--- src/rtl/alu_reservation_station_if.sv ---
// Shared ALU operand/flag types and the port bundle between the rename/issue
// stage, the common data bus, the reservation station and the ALU execute unit.
package data_structures;
    localparam int GPR_SIZE = 64;

    typedef enum logic [3:0] {
        ALU_ADD, ALU_SUB, ALU_AND, ALU_ORR, ALU_EOR,
        ALU_LSL, ALU_LSR, ALU_ASR, ALU_MOV
    } alu_op_t;

    typedef enum logic [3:0] {
        COND_EQ, COND_NE, COND_CS, COND_CC, COND_MI, COND_PL, COND_VS, COND_VC,
        COND_HI, COND_LS, COND_GE, COND_LT, COND_GT, COND_LE, COND_AL, COND_NV
    } cond_t;

    typedef struct packed {
        logic n;
        logic z;
        logic c;
        logic v;
    } nzcv_t;
endpackage

interface alu_reservation_station_if #(parameter int TAG_W = 4);
    import data_structures::*;

    // Handshakes (issue: in_issue_valid/out_issue_ready, dispatch: out_fu_valid/in_fu_ready):
    // a transfer happens on a rising edge where valid && ready; the producer holds its
    // payload stable while valid && !ready, and no ready signal depends on its valid.
    logic                in_flush;
    logic                in_issue_valid;
    logic                out_issue_ready;
    alu_op_t             in_alu_op;
    logic [5:0]          in_alu_val_hw;
    logic                in_set_CC;
    cond_t               in_cond;
    logic [GPR_SIZE-1:0] in_val_a;
    logic [GPR_SIZE-1:0] in_val_b;
    logic                in_rdy_a;
    logic                in_rdy_b;
    logic [TAG_W-1:0]    in_tag_a;
    logic [TAG_W-1:0]    in_tag_b;
    nzcv_t               in_nzcv;
    logic                in_rdy_nzcv;
    logic [TAG_W-1:0]    in_tag_nzcv;
    logic [TAG_W-1:0]    in_dst_tag;
    logic                in_cdb_valid;
    logic [TAG_W-1:0]    in_cdb_tag;
    logic [GPR_SIZE-1:0] in_cdb_val;
    logic                in_cdb_set_nzcv;
    nzcv_t               in_cdb_nzcv;
    logic                out_fu_valid;
    logic                in_fu_ready;
    alu_op_t             out_alu_op;
    logic [GPR_SIZE-1:0] out_val_a;
    logic [GPR_SIZE-1:0] out_val_b;
    logic [5:0]          out_alu_val_hw;
    logic                out_set_CC;
    cond_t               out_cond;
    nzcv_t               out_prev_nzcv;
    logic [TAG_W-1:0]    out_dst_tag;

    modport master (
        output in_flush, in_issue_valid, in_alu_op, in_alu_val_hw, in_set_CC, in_cond,
               in_val_a, in_val_b, in_rdy_a, in_rdy_b, in_tag_a, in_tag_b,
               in_nzcv, in_rdy_nzcv, in_tag_nzcv, in_dst_tag,
               in_cdb_valid, in_cdb_tag, in_cdb_val, in_cdb_set_nzcv, in_cdb_nzcv, in_fu_ready,
        input  out_issue_ready, out_fu_valid, out_alu_op, out_val_a, out_val_b,
               out_alu_val_hw, out_set_CC, out_cond, out_prev_nzcv, out_dst_tag
    );

    modport slave (
        input  in_flush, in_issue_valid, in_alu_op, in_alu_val_hw, in_set_CC, in_cond,
               in_val_a, in_val_b, in_rdy_a, in_rdy_b, in_tag_a, in_tag_b,
               in_nzcv, in_rdy_nzcv, in_tag_nzcv, in_dst_tag,
               in_cdb_valid, in_cdb_tag, in_cdb_val, in_cdb_set_nzcv, in_cdb_nzcv, in_fu_ready,
        output out_issue_ready, out_fu_valid, out_alu_op, out_val_a, out_val_b,
               out_alu_val_hw, out_set_CC, out_cond, out_prev_nzcv, out_dst_tag
    );
endinterface

--- src/rtl/alu_reservation_station.sv ---
// ALU reservation station: buffers renamed ops, wakes operands from the CDB and
// dispatches the oldest ready op into a registered execute-unit stage.
module alu_reservation_station
    import data_structures::*;
#(
    parameter int RS_ENTRIES = 4,
    parameter int TAG_W      = 4
) (
    input logic                      in_clk,
    input logic                      in_rst_n,
    alu_reservation_station_if.slave bus
);
    localparam int IDX_W = (RS_ENTRIES > 1) ? $clog2(RS_ENTRIES) : 1;

    typedef struct packed {
        logic                valid;
        alu_op_t             alu_op;
        logic [5:0]          alu_val_hw;
        logic                set_cc;
        cond_t               cond;
        logic [GPR_SIZE-1:0] val_a;
        logic                rdy_a;
        logic [TAG_W-1:0]    tag_a;
        logic [GPR_SIZE-1:0] val_b;
        logic                rdy_b;
        logic [TAG_W-1:0]    tag_b;
        nzcv_t               nzcv;
        logic                rdy_nzcv;
        logic [TAG_W-1:0]    tag_nzcv;
        logic [TAG_W-1:0]    dst_tag;
        logic [7:0]          age;
    } rs_entry_t;

    typedef struct packed {
        alu_op_t             alu_op;
        logic [GPR_SIZE-1:0] val_a;
        logic [GPR_SIZE-1:0] val_b;
        logic [5:0]          alu_val_hw;
        logic                set_cc;
        cond_t               cond;
        nzcv_t               prev_nzcv;
        logic [TAG_W-1:0]    dst_tag;
    } disp_t;

    rs_entry_t             ent_q [RS_ENTRIES];
    logic [7:0]            age_cnt_q;
    logic                  fu_valid_q;
    disp_t                 disp_q;

    logic                  free_found;
    logic [IDX_W-1:0]      free_idx;
    logic [RS_ENTRIES-1:0] eligible;
    logic                  sel_found;
    logic [IDX_W-1:0]      sel_idx;
    logic [7:0]            sel_age;
    logic [7:0]            age_diff;
    logic                  issue_fire;
    logic                  load;
    rs_entry_t             issue_ent;

    // Lowest-index free slot; scanning downward leaves the smallest hit.
    always_comb begin
        free_found = 1'b0;
        free_idx   = '0;
        for (int i = RS_ENTRIES - 1; i >= 0; i--) begin
            if (!ent_q[i].valid) begin
                free_found = 1'b1;
                free_idx   = IDX_W'(i);
            end
        end
    end

    // Oldest-first select on pre-edge ready bits; the signed 8-bit age difference
    // survives counter wrap, and strict "older" keeps ties on the lower index.
    always_comb begin
        sel_found = 1'b0;
        sel_idx   = '0;
        sel_age   = '0;
        age_diff  = '0;
        eligible  = '0;
        for (int i = 0; i < RS_ENTRIES; i++) begin
            eligible[i] = ent_q[i].valid && ent_q[i].rdy_a && ent_q[i].rdy_b && ent_q[i].rdy_nzcv;
            age_diff    = ent_q[i].age - sel_age;
            if (eligible[i] && (!sel_found || age_diff[7])) begin
                sel_found = 1'b1;
                sel_idx   = IDX_W'(i);
                sel_age   = ent_q[i].age;
            end
        end
    end

    assign issue_fire = bus.in_issue_valid && free_found;
    assign load       = sel_found && (!fu_valid_q || bus.in_fu_ready);

    // Incoming entry, with same-cycle CDB bypass for any unready operand.
    always_comb begin
        issue_ent            = '0;
        issue_ent.valid      = 1'b1;
        issue_ent.alu_op     = bus.in_alu_op;
        issue_ent.alu_val_hw = bus.in_alu_val_hw;
        issue_ent.set_cc     = bus.in_set_CC;
        issue_ent.cond       = bus.in_cond;
        issue_ent.tag_a      = bus.in_tag_a;
        issue_ent.tag_b      = bus.in_tag_b;
        issue_ent.tag_nzcv   = bus.in_tag_nzcv;
        issue_ent.dst_tag    = bus.in_dst_tag;
        issue_ent.age        = age_cnt_q;
        issue_ent.rdy_a      = bus.in_rdy_a || (bus.in_cdb_valid && bus.in_cdb_tag == bus.in_tag_a);
        issue_ent.val_a      = bus.in_rdy_a ? bus.in_val_a : bus.in_cdb_val;
        issue_ent.rdy_b      = bus.in_rdy_b || (bus.in_cdb_valid && bus.in_cdb_tag == bus.in_tag_b);
        issue_ent.val_b      = bus.in_rdy_b ? bus.in_val_b : bus.in_cdb_val;
        issue_ent.rdy_nzcv   = bus.in_rdy_nzcv ||
                               (bus.in_cdb_valid && bus.in_cdb_set_nzcv && bus.in_cdb_tag == bus.in_tag_nzcv);
        issue_ent.nzcv       = bus.in_rdy_nzcv ? bus.in_nzcv : bus.in_cdb_nzcv;
    end

    always_ff @(posedge in_clk or negedge in_rst_n) begin
        if (!in_rst_n) begin
            for (int i = 0; i < RS_ENTRIES; i++) ent_q[i] <= '0;
            age_cnt_q  <= '0;
            fu_valid_q <= 1'b0;
            disp_q     <= '0;
        end else if (bus.in_flush) begin
            for (int i = 0; i < RS_ENTRIES; i++) ent_q[i].valid <= 1'b0;
            fu_valid_q <= 1'b0;
        end else begin
            for (int i = 0; i < RS_ENTRIES; i++) begin
                if (ent_q[i].valid) begin
                    if (!ent_q[i].rdy_a && bus.in_cdb_valid && bus.in_cdb_tag == ent_q[i].tag_a) begin
                        ent_q[i].val_a <= bus.in_cdb_val;
                        ent_q[i].rdy_a <= 1'b1;
                    end
                    if (!ent_q[i].rdy_b && bus.in_cdb_valid && bus.in_cdb_tag == ent_q[i].tag_b) begin
                        ent_q[i].val_b <= bus.in_cdb_val;
                        ent_q[i].rdy_b <= 1'b1;
                    end
                    if (!ent_q[i].rdy_nzcv && bus.in_cdb_valid && bus.in_cdb_set_nzcv &&
                        bus.in_cdb_tag == ent_q[i].tag_nzcv) begin
                        ent_q[i].nzcv     <= bus.in_cdb_nzcv;
                        ent_q[i].rdy_nzcv <= 1'b1;
                    end
                    if (load && sel_idx == IDX_W'(i)) ent_q[i].valid <= 1'b0;
                end
            end
            // Issue only targets an invalid slot, so it never collides with the freed one.
            if (issue_fire) begin
                ent_q[free_idx] <= issue_ent;
                age_cnt_q       <= age_cnt_q + 8'd1;
            end
            if (load) begin
                fu_valid_q        <= 1'b1;
                disp_q.alu_op     <= ent_q[sel_idx].alu_op;
                disp_q.val_a      <= ent_q[sel_idx].val_a;
                disp_q.val_b      <= ent_q[sel_idx].val_b;
                disp_q.alu_val_hw <= ent_q[sel_idx].alu_val_hw;
                disp_q.set_cc     <= ent_q[sel_idx].set_cc;
                disp_q.cond       <= ent_q[sel_idx].cond;
                disp_q.prev_nzcv  <= ent_q[sel_idx].nzcv;
                disp_q.dst_tag    <= ent_q[sel_idx].dst_tag;
            end else if (bus.in_fu_ready) begin
                fu_valid_q <= 1'b0;
            end
        end
    end

    assign bus.out_issue_ready = free_found;
    assign bus.out_fu_valid    = fu_valid_q;
    assign bus.out_alu_op      = disp_q.alu_op;
    assign bus.out_val_a       = disp_q.val_a;
    assign bus.out_val_b       = disp_q.val_b;
    assign bus.out_alu_val_hw  = disp_q.alu_val_hw;
    assign bus.out_set_CC      = disp_q.set_cc;
    assign bus.out_cond        = disp_q.cond;
    assign bus.out_prev_nzcv   = disp_q.prev_nzcv;
    assign bus.out_dst_tag     = disp_q.dst_tag;
endmodule

--- src/flat_wrapper.sv ---
// flat-port wrapper written by rule: the top's interface ports become plain ports
module alu_reservation_station_flat import data_structures::*;
#(
    parameter int RS_ENTRIES = 4,
    parameter int TAG_W      = 4
)
  (in_clk, in_rst_n, bus_in_flush, bus_in_issue_valid, bus_in_alu_op, bus_in_alu_val_hw, bus_in_set_CC, bus_in_cond, bus_in_val_a, bus_in_val_b, bus_in_rdy_a, bus_in_rdy_b, bus_in_tag_a, bus_in_tag_b, bus_in_nzcv, bus_in_rdy_nzcv, bus_in_tag_nzcv, bus_in_dst_tag, bus_in_cdb_valid, bus_in_cdb_tag, bus_in_cdb_val, bus_in_cdb_set_nzcv, bus_in_cdb_nzcv, bus_in_fu_ready, bus_out_issue_ready, bus_out_fu_valid, bus_out_alu_op, bus_out_val_a, bus_out_val_b, bus_out_alu_val_hw, bus_out_set_CC, bus_out_cond, bus_out_prev_nzcv, bus_out_dst_tag);
  alu_reservation_station_if #(.TAG_W(TAG_W)) bus_i ();
  input logic in_clk;
  input logic in_rst_n;
  input wire logic [$bits(bus_i.in_flush)-1:0] bus_in_flush;
  input wire logic [$bits(bus_i.in_issue_valid)-1:0] bus_in_issue_valid;
  input wire logic [$bits(bus_i.in_alu_op)-1:0] bus_in_alu_op;
  input wire logic [$bits(bus_i.in_alu_val_hw)-1:0] bus_in_alu_val_hw;
  input wire logic [$bits(bus_i.in_set_CC)-1:0] bus_in_set_CC;
  input wire logic [$bits(bus_i.in_cond)-1:0] bus_in_cond;
  input wire logic [$bits(bus_i.in_val_a)-1:0] bus_in_val_a;
  input wire logic [$bits(bus_i.in_val_b)-1:0] bus_in_val_b;
  input wire logic [$bits(bus_i.in_rdy_a)-1:0] bus_in_rdy_a;
  input wire logic [$bits(bus_i.in_rdy_b)-1:0] bus_in_rdy_b;
  input wire logic [$bits(bus_i.in_tag_a)-1:0] bus_in_tag_a;
  input wire logic [$bits(bus_i.in_tag_b)-1:0] bus_in_tag_b;
  input wire logic [$bits(bus_i.in_nzcv)-1:0] bus_in_nzcv;
  input wire logic [$bits(bus_i.in_rdy_nzcv)-1:0] bus_in_rdy_nzcv;
  input wire logic [$bits(bus_i.in_tag_nzcv)-1:0] bus_in_tag_nzcv;
  input wire logic [$bits(bus_i.in_dst_tag)-1:0] bus_in_dst_tag;
  input wire logic [$bits(bus_i.in_cdb_valid)-1:0] bus_in_cdb_valid;
  input wire logic [$bits(bus_i.in_cdb_tag)-1:0] bus_in_cdb_tag;
  input wire logic [$bits(bus_i.in_cdb_val)-1:0] bus_in_cdb_val;
  input wire logic [$bits(bus_i.in_cdb_set_nzcv)-1:0] bus_in_cdb_set_nzcv;
  input wire logic [$bits(bus_i.in_cdb_nzcv)-1:0] bus_in_cdb_nzcv;
  input wire logic [$bits(bus_i.in_fu_ready)-1:0] bus_in_fu_ready;
  output wire logic [$bits(bus_i.out_issue_ready)-1:0] bus_out_issue_ready;
  output wire logic [$bits(bus_i.out_fu_valid)-1:0] bus_out_fu_valid;
  output wire logic [$bits(bus_i.out_alu_op)-1:0] bus_out_alu_op;
  output wire logic [$bits(bus_i.out_val_a)-1:0] bus_out_val_a;
  output wire logic [$bits(bus_i.out_val_b)-1:0] bus_out_val_b;
  output wire logic [$bits(bus_i.out_alu_val_hw)-1:0] bus_out_alu_val_hw;
  output wire logic [$bits(bus_i.out_set_CC)-1:0] bus_out_set_CC;
  output wire logic [$bits(bus_i.out_cond)-1:0] bus_out_cond;
  output wire logic [$bits(bus_i.out_prev_nzcv)-1:0] bus_out_prev_nzcv;
  output wire logic [$bits(bus_i.out_dst_tag)-1:0] bus_out_dst_tag;
  assign bus_i.in_flush = bus_in_flush;
  assign bus_i.in_issue_valid = bus_in_issue_valid;
  assign bus_i.in_alu_op = bus_in_alu_op;
  assign bus_i.in_alu_val_hw = bus_in_alu_val_hw;
  assign bus_i.in_set_CC = bus_in_set_CC;
  assign bus_i.in_cond = bus_in_cond;
  assign bus_i.in_val_a = bus_in_val_a;
  assign bus_i.in_val_b = bus_in_val_b;
  assign bus_i.in_rdy_a = bus_in_rdy_a;
  assign bus_i.in_rdy_b = bus_in_rdy_b;
  assign bus_i.in_tag_a = bus_in_tag_a;
  assign bus_i.in_tag_b = bus_in_tag_b;
  assign bus_i.in_nzcv = bus_in_nzcv;
  assign bus_i.in_rdy_nzcv = bus_in_rdy_nzcv;
  assign bus_i.in_tag_nzcv = bus_in_tag_nzcv;
  assign bus_i.in_dst_tag = bus_in_dst_tag;
  assign bus_i.in_cdb_valid = bus_in_cdb_valid;
  assign bus_i.in_cdb_tag = bus_in_cdb_tag;
  assign bus_i.in_cdb_val = bus_in_cdb_val;
  assign bus_i.in_cdb_set_nzcv = bus_in_cdb_set_nzcv;
  assign bus_i.in_cdb_nzcv = bus_in_cdb_nzcv;
  assign bus_i.in_fu_ready = bus_in_fu_ready;
  assign bus_out_issue_ready = bus_i.out_issue_ready;
  assign bus_out_fu_valid = bus_i.out_fu_valid;
  assign bus_out_alu_op = bus_i.out_alu_op;
  assign bus_out_val_a = bus_i.out_val_a;
  assign bus_out_val_b = bus_i.out_val_b;
  assign bus_out_alu_val_hw = bus_i.out_alu_val_hw;
  assign bus_out_set_CC = bus_i.out_set_CC;
  assign bus_out_cond = bus_i.out_cond;
  assign bus_out_prev_nzcv = bus_i.out_prev_nzcv;
  assign bus_out_dst_tag = bus_i.out_dst_tag;
  alu_reservation_station #(.RS_ENTRIES(RS_ENTRIES), .TAG_W(TAG_W)) u_core (.in_clk(in_clk), .in_rst_n(in_rst_n), .bus(bus_i));
endmodule
--- config.mk ---
export PLATFORM = asap7
export DESIGN_NAME = alu_reservation_station_flat
export DESIGN_NICKNAME = d
export VERILOG_FILES = /design/src/rtl/alu_reservation_station_if.sv /design/src/rtl/alu_reservation_station.sv /design/src/flat_wrapper.sv
export SDC_FILE = /design/constraint.sdc
export NUM_CORES = 2
export LEC_CHECK = 0
export BUFFER_PORTS_ARGS = -buffer_cell BUFx2_ASAP7_75t_R
export CORE_MARGIN = 2
export CORE_UTILIZATION = 50
export CORNER = BC
export DETAILED_ROUTE_END_ITERATION = 10
export GPL_ROUTABILITY_DRIVEN = 0
export GPL_TIMING_DRIVEN = 1
export PLACE_DENSITY = 0.68
export SLEW_MARGIN = 20
export SYNTH_ARGS = -nofsm -noshare
export SYNTH_HDL_FRONTEND = slang
export SYNTH_SLANG_ARGS = --single-unit
export TNS_END_PERCENT = 10
--- constraint.sdc ---
# times in ps, capacitances in fF
create_clock -name in_clk -period 671 [get_ports in_clk]
set_clock_uncertainty 10 [all_clocks]
set_input_delay 167.75 -clock in_clk [delete_from_list [all_inputs] [get_ports in_clk]]
set_output_delay 167.75 -clock in_clk [all_outputs]
set_load 0.5 [all_outputs]
; ---- Yosys cells after proc, flatten, opt, wreduce, memory -nomap -nowiden
; Index checks and enable logic that the tools add are counted.
; Widths: inputs -> output; s select.
[op_classes]
n_mul = 0
n_eq_ne = 18
n_mux = 83
order_cmp = 3
n_reduce_logical = 81
div = 0
shifts = 0
bitwise_logic = 3
n_addsub = 4
[ops]
columns = cell, count
row1 = $mux 65, 24
row2 = $bwmux 700, 1
row3 = $mux 700, 1
row4 = $bmux 175 s2, 1
row5 = $demux 175 s2, 1
row6 = $mux 174, 2
row7 = $mux 175, 1
row8 = $mux 64, 2
row9 = $eq 4x4->1, 15
row10 = $mux 5, 12
row11 = $logic_and 1x1->1, 54
row12 = $mux 1, 28
row13 = $mux 8, 3
row14 = $sub 8x8->8, 3
row15 = $logic_not 1->1, 16
row16 = $mux 2, 6
row17 = $add 8x1->8 const B, 1
row18 = $logic_or 1x1->1, 7
row19 = $ge 3x3->1 const B, 2
row20 = $not 2->3, 2
row21 = $eq 2x2->1 const B, 2
row22 = $mux 4, 1
row23 = $reduce_and 2->1, 2
row24 = $lt 3x1->1 const B, 1
row25 = other kinds (4), 4
[word_totals]
ram_bits = 0
mem_bits_ro = 0
latchBits = 0
out_inout_bits = 153
register_bits = 860
n_memories = 0

; ---- Depth between registers and ports, before layout
[depth]
ltp_word = 24
ltp_mapped = 24

; ---- Worst setup path after synthesis
; Ideal clock, no wire load.
[synth_path]
kind = flip-flop to flip-flop
start = reg u_core.ent_q[699] (netlist bit)
end = reg u_core.disp_q, in the netlist u_core.bus.out_val_b[10]
t_arrival_ps = 545.8
path_stages_with_launch = 24
synth_period_minus_slack_ps = 571.3
slack_ps = 99.7
n_path_buf = 5
setup_ps = 15.5
cell_sequence = DFFASRHQNx1 > INVx1 > AND4x1 > BUFx3 > AO32x1 > OA21x2 > AND3x1 > OA31x2 > AO22x1 > XNOR2x2 > OR4x1 > OA21x2 > AO221x1 > OA211x2 > OR4x1 > AO221x1 > BUFx3 > AND3x1 > BUFx3 > BUFx3 > BUFx2 > OR4x1 > OA21x2 > AOI22x1
[synth_between]
elab_chain_len = 20
[synth_rtl]
columns = item, line
row1 = from (decl), alu_reservation_station.sv:45  ; rs_entry_t ent_q [RS_ENTRIES];
row2 = "from (signal, indexed assignment)", alu_reservation_station.sv:147  ; ent_q[free_idx] <= issue_ent;
row3 = $logic_and 1x1->1 (*) (3 in a row), alu_reservation_station.sv:82  ; eligible[i] = ent_q[i].valid && ent_q[i].rdy_a && ent_q[i].rdy_b && ent_q[i].rdy_nzcv;
row4 = $mux 8 or $mux 1 (tied branches), alu_reservation_station.sv:84  ; if (eligible[i] && (!sel_found || age_diff[7])) begin
row5 = $sub 8x8->8 or $logic_not 1->1 (tied branches), "alu_reservation_station.sv:83, alu_reservation_station.sv:84"
row6 = $logic_or 1x1->1, alu_reservation_station.sv:84
row7 = $logic_and 1x1->1, alu_reservation_station.sv:84
row8 = $mux 8 or $mux 1 (tied branches), alu_reservation_station.sv:84
row9 = $sub 8x8->8 or $logic_not 1->1 (tied branches), "alu_reservation_station.sv:83, alu_reservation_station.sv:84"
row10 = $logic_or 1x1->1, alu_reservation_station.sv:84
row11 = $logic_and 1x1->1, alu_reservation_station.sv:84
row12 = $mux 8 or $mux 1 (tied branches), alu_reservation_station.sv:84
row13 = $sub 8x8->8 or $logic_not 1->1 (tied branches), "alu_reservation_station.sv:83, alu_reservation_station.sv:84"
row14 = $logic_or 1x1->1, alu_reservation_station.sv:84
row15 = $logic_and 1x1->1, alu_reservation_station.sv:84
row16 = $mux 2, alu_reservation_station.sv:84
row17 = $not 2->3 (implied by the code), alu_reservation_station.sv:154  ; disp_q.val_b <= ent_q[sel_idx].val_b;
row18 = $bmux 175 s2, alu_reservation_station.sv:154
row19 = $mux 174 (2 in a row), --
row20 = to (decl), alu_reservation_station.sv:48  ; disp_t disp_q;
; Mark *: on every way between the ends. The rest lies on a longest branch, timed or not. The select of a mux whose other input is x is not followed.
; A chain may end at the register's enable or synchronous reset.

; ---- Worst setup path in the final report
[layout_path]
start = reg u_core.ent_q[699] (netlist bit)
end = reg u_core.disp_q, in the netlist u_core.bus.out_val_b[50]
; Same word-level chain as after synthesis.

==> impl_metrics.csv <==
group,metric,value,unit
hold_path,hp-class,"reg2reg",
grt,grt_pass1_wl,35900,um
cts,cts_tree,"done",
drt,drcViolationCount,0,
cts,clock-sinks,860,
layout,area_delta_synth_final,8.61,%
logic_synthesis,ys_async_sr_fraction,1.00,
critical_path,arrival,718,ps
drt,postRouteWirelength,25300,um
grt,overflow,0,
cts,h-tree-depth,2,
drt,wl_per_cell,3.89,um
layout,antenna_cells,0,
timing,worst_slack,8.73,ps
placement,dp_slack,16.0,ps
outcome,outcome,"complete, no violations",
timing,fmax,1.51,GHz
critical_path,cp-end-kind,"flip-flop",
drt,postRouteAntennaNets,0,
timing,setup_violations,0,
power,ir_worst_vdd,0.00441,V
logic_synthesis,ys_seq_elements,860,
drt,drt-vias-per-instance,9.95,
power,powerDensity,8450,nW/um2
drt,drtIter0Drc,1840,
logic_synthesis,synthFlopType,"DFFASRHQNx1",
die,die_h,43.4,um
layout,drive_above_1_share,0.180,
logic_synthesis,synth_seq_area_share,0.420,
timing,layout_min_cycle_time,662,ps
die,die-area,1880,um2
critical_path,start_kind,"flip-flop",
critical_path,crit_type,"reg2reg",
critical_path,worst_ep_required_time,727,ps
die,ioPinCount,398,
die,dieWidth,43.4,um
job,cap_violations,0,
logic_synthesis,yosys_warnings,1,
timing,hold_viol,0,
logic_synthesis,synth_area,776,um2
logic_synthesis,synth_cell_types,39,
die,start_util,0.504,
cts,clk_path_buf_depth,3,
layout,nNetsFinal,6351,
timing,slew_viol_final,0,
drt,dr.pass1.iters,6,
cts,cts_made_buffers,48,
die,rows,145,
logic_synthesis,post_synth_inst_count,5340,
placement,hpwlAfterDp,14800,um
cts,insertion_delay,87,ps
layout,mostFrequentLayoutCells,"DFFASRHQNx1 (860), TIEHIx1 (860), AO21x1 (730), AOI22x1 (557), OR3x1 (468)",
timing,slew_headroom,0.219,
grt,grt_max_degree,152,
grt,grt_pass1_vias,54732,
cts,path_clk_slew,16,ps
grt,grt_usage,0.153,
placement,numPortBuffers,397,
timing,fin_setup_tns,0,ps
timing,holdWs,28.0,ps
die,coreArea,1540,um2
drt,num_vias,64712,
timing,rsz0062_at_grt,"false",
timing,worst_pin_slew,250,ps
cts,cts-root-buf,"BUFx8",
timing,fin_crit_sh,0.987,
power,p_leak,463,nW
critical_path,worstPathMaxFanout,126,
logic_synthesis,syn_avg_cell_area,0.145,um2
==> where the power goes <==
part	total, mW	switching [mW]	internal (mW)
clock	1.54	0.738	0.805
sequential	3.31	0.588	2.72
combinational	2.27	1.25	1.02
total	7.12	2.57	4.54
==> state kept, by name, summed over array words and instances (netlist names), 4 cells and up <==
signal	count
u_core.bus.out_val_b	64
u_core.bus.out_val_a	64
u_core.bus.out_alu_val_hw	6
u_core.bus.out_prev_nzcv	4
u_core.ent_q	700
u_core.bus.out_alu_op	4
u_core.age_cnt_q	8
u_core.bus.out_cond	4
u_core.bus.out_dst_tag	4
==> Yosys cell counts, drive strengths merged, types with 3 or more instances <==
master     number  share of area
AO21          733          0.083
AO32          133          0.020
XOR2           59          0.012
OR4           164          0.022
AND2          153          0.017
OAI21           8         0.0012
BUF           682          0.065
AOI21          13         0.0020
OAI22         397          0.075
OA31            3        0.00085
AOI22         557           0.10
AO221           4        0.00075
OR3           468          0.053
MAJ             3        0.00051
AND3           24         0.0027
OR5             6        0.00090
DFFASRHQN     860           0.42
INV           336          0.019
OR2             8        0.00090
NAND2          38         0.0043
AO31            3        0.00090
OA21          206          0.027
XNOR2          13         0.0027
NOR2          134          0.015
AO22          139          0.024
AND4          177          0.023
AO211           3        0.00090
AND5            5        0.00075
==> logic make-up after synthesis <==
kind of cell / share of synthesized area
buffers and inverters: 0.0835
AND/OR/NAND/NOR: 0.140
adder cells (fa/ha/maj): 0.000507
flip-flops: 0.420
AO/OA/AOI/OAI: 0.341
XOR/XNOR: 0.0149
other: 0.0000564
==> cell type report <==
type                    count  area (um2)
flip-flops and latches    860         326
well taps                 363        10.6
clock buffers              71        18.8
multi-input cells        3461         386
fillers                  8011         696
clock inverters            16        1.65
tie cells                 860        37.6
inverters                 336        14.8
repair buffers            539        47.3
==> worst paths after layout <==
kind                                                from                                   end  slack [ps]  depth (start not counted)
max                          u_core.ent_q[699]$_DFF_PN0_  u_core.bus.out_val_b[50]$_DFFE_PN0P_           9                         19
min                        u_core.ent_q[308]$_DFFE_PN0N_         u_core.ent_q[308]$_DFFE_PN0N_          28                          1
max reg2reg                  u_core.ent_q[699]$_DFF_PN0_  u_core.bus.out_val_b[50]$_DFFE_PN0P_           9                         19
min reg2reg                u_core.ent_q[308]$_DFFE_PN0N_         u_core.ent_q[308]$_DFFE_PN0N_          28                          1
max in group asynchronous                       in_rst_n         u_core.ent_q[493]$_DFFE_PN0N_         397                          2
min in group asynchronous                       in_rst_n         u_core.ent_q[220]$_DFFE_PN0N_          76                          1
==> worst max-delay path: stages (launching register included) <==
cell and delay, ps:
DFFASRHQNx1 52, INVx1 21, AND4x2 42, AO21x1 22, AO21x1 29, AND3x1 24, OA31x2 28, AO22x1 27
XNOR2x2 29, OR4x1 30, OA21x2 35, AO221x1 30, OA211x2 26, OR4x1 28, AO221x2 32, BUFx10 31
OR3x1 44, AND4x1 14, AO21x1 17, AOI22x1 12
==> metrics by stage <==
| stage | cells | power [mW] | utilization | area, um2 |
|---|---|---|---|---|
| 2_1_floorplan | 6199 | 4.96 | - | 813 |
| 3_3_place_gp | 6409 | 5.54 | 0.532 | 819 |
| 3_5_place_dp | 6409 | 5.57 | 0.532 | 819 |
| 4_1_cts | 6496 | 7.07 | 0.546 | 840 |
| 5_1_grt | 6506 | 7.28 | 0.547 | 843 |
| 6_report | 6506 | 7.12 | 0.547 | 843 |
==> metal layers <==
layer | up-vias | share of wire | routed length [um] | global-route usage
M4 | 769 | 0.18 | 4530 | 0.0549
M5 | 17 | 0.036 | 920 | 0.0344
M1 | 20514 | - | - | -
M6 | 3 | 0.00063 | 16 | 0.000486
M7 | - | 0.00028 | 7 | 0.000438
M2 | 35997 | 0.31 | 7850 | 0.356
M3 | 7412 | 0.47 | 12000 | 0.304
==> timing repair <==
action / in CTS / in global routing
setup buffers: 0 / 2
endpoints found under the setup margin: 0 / 138
hold buffers: 0 / 0
gates resized for setup: 0 / 4
Note: power is estimated with default switching activity, not from simulation.
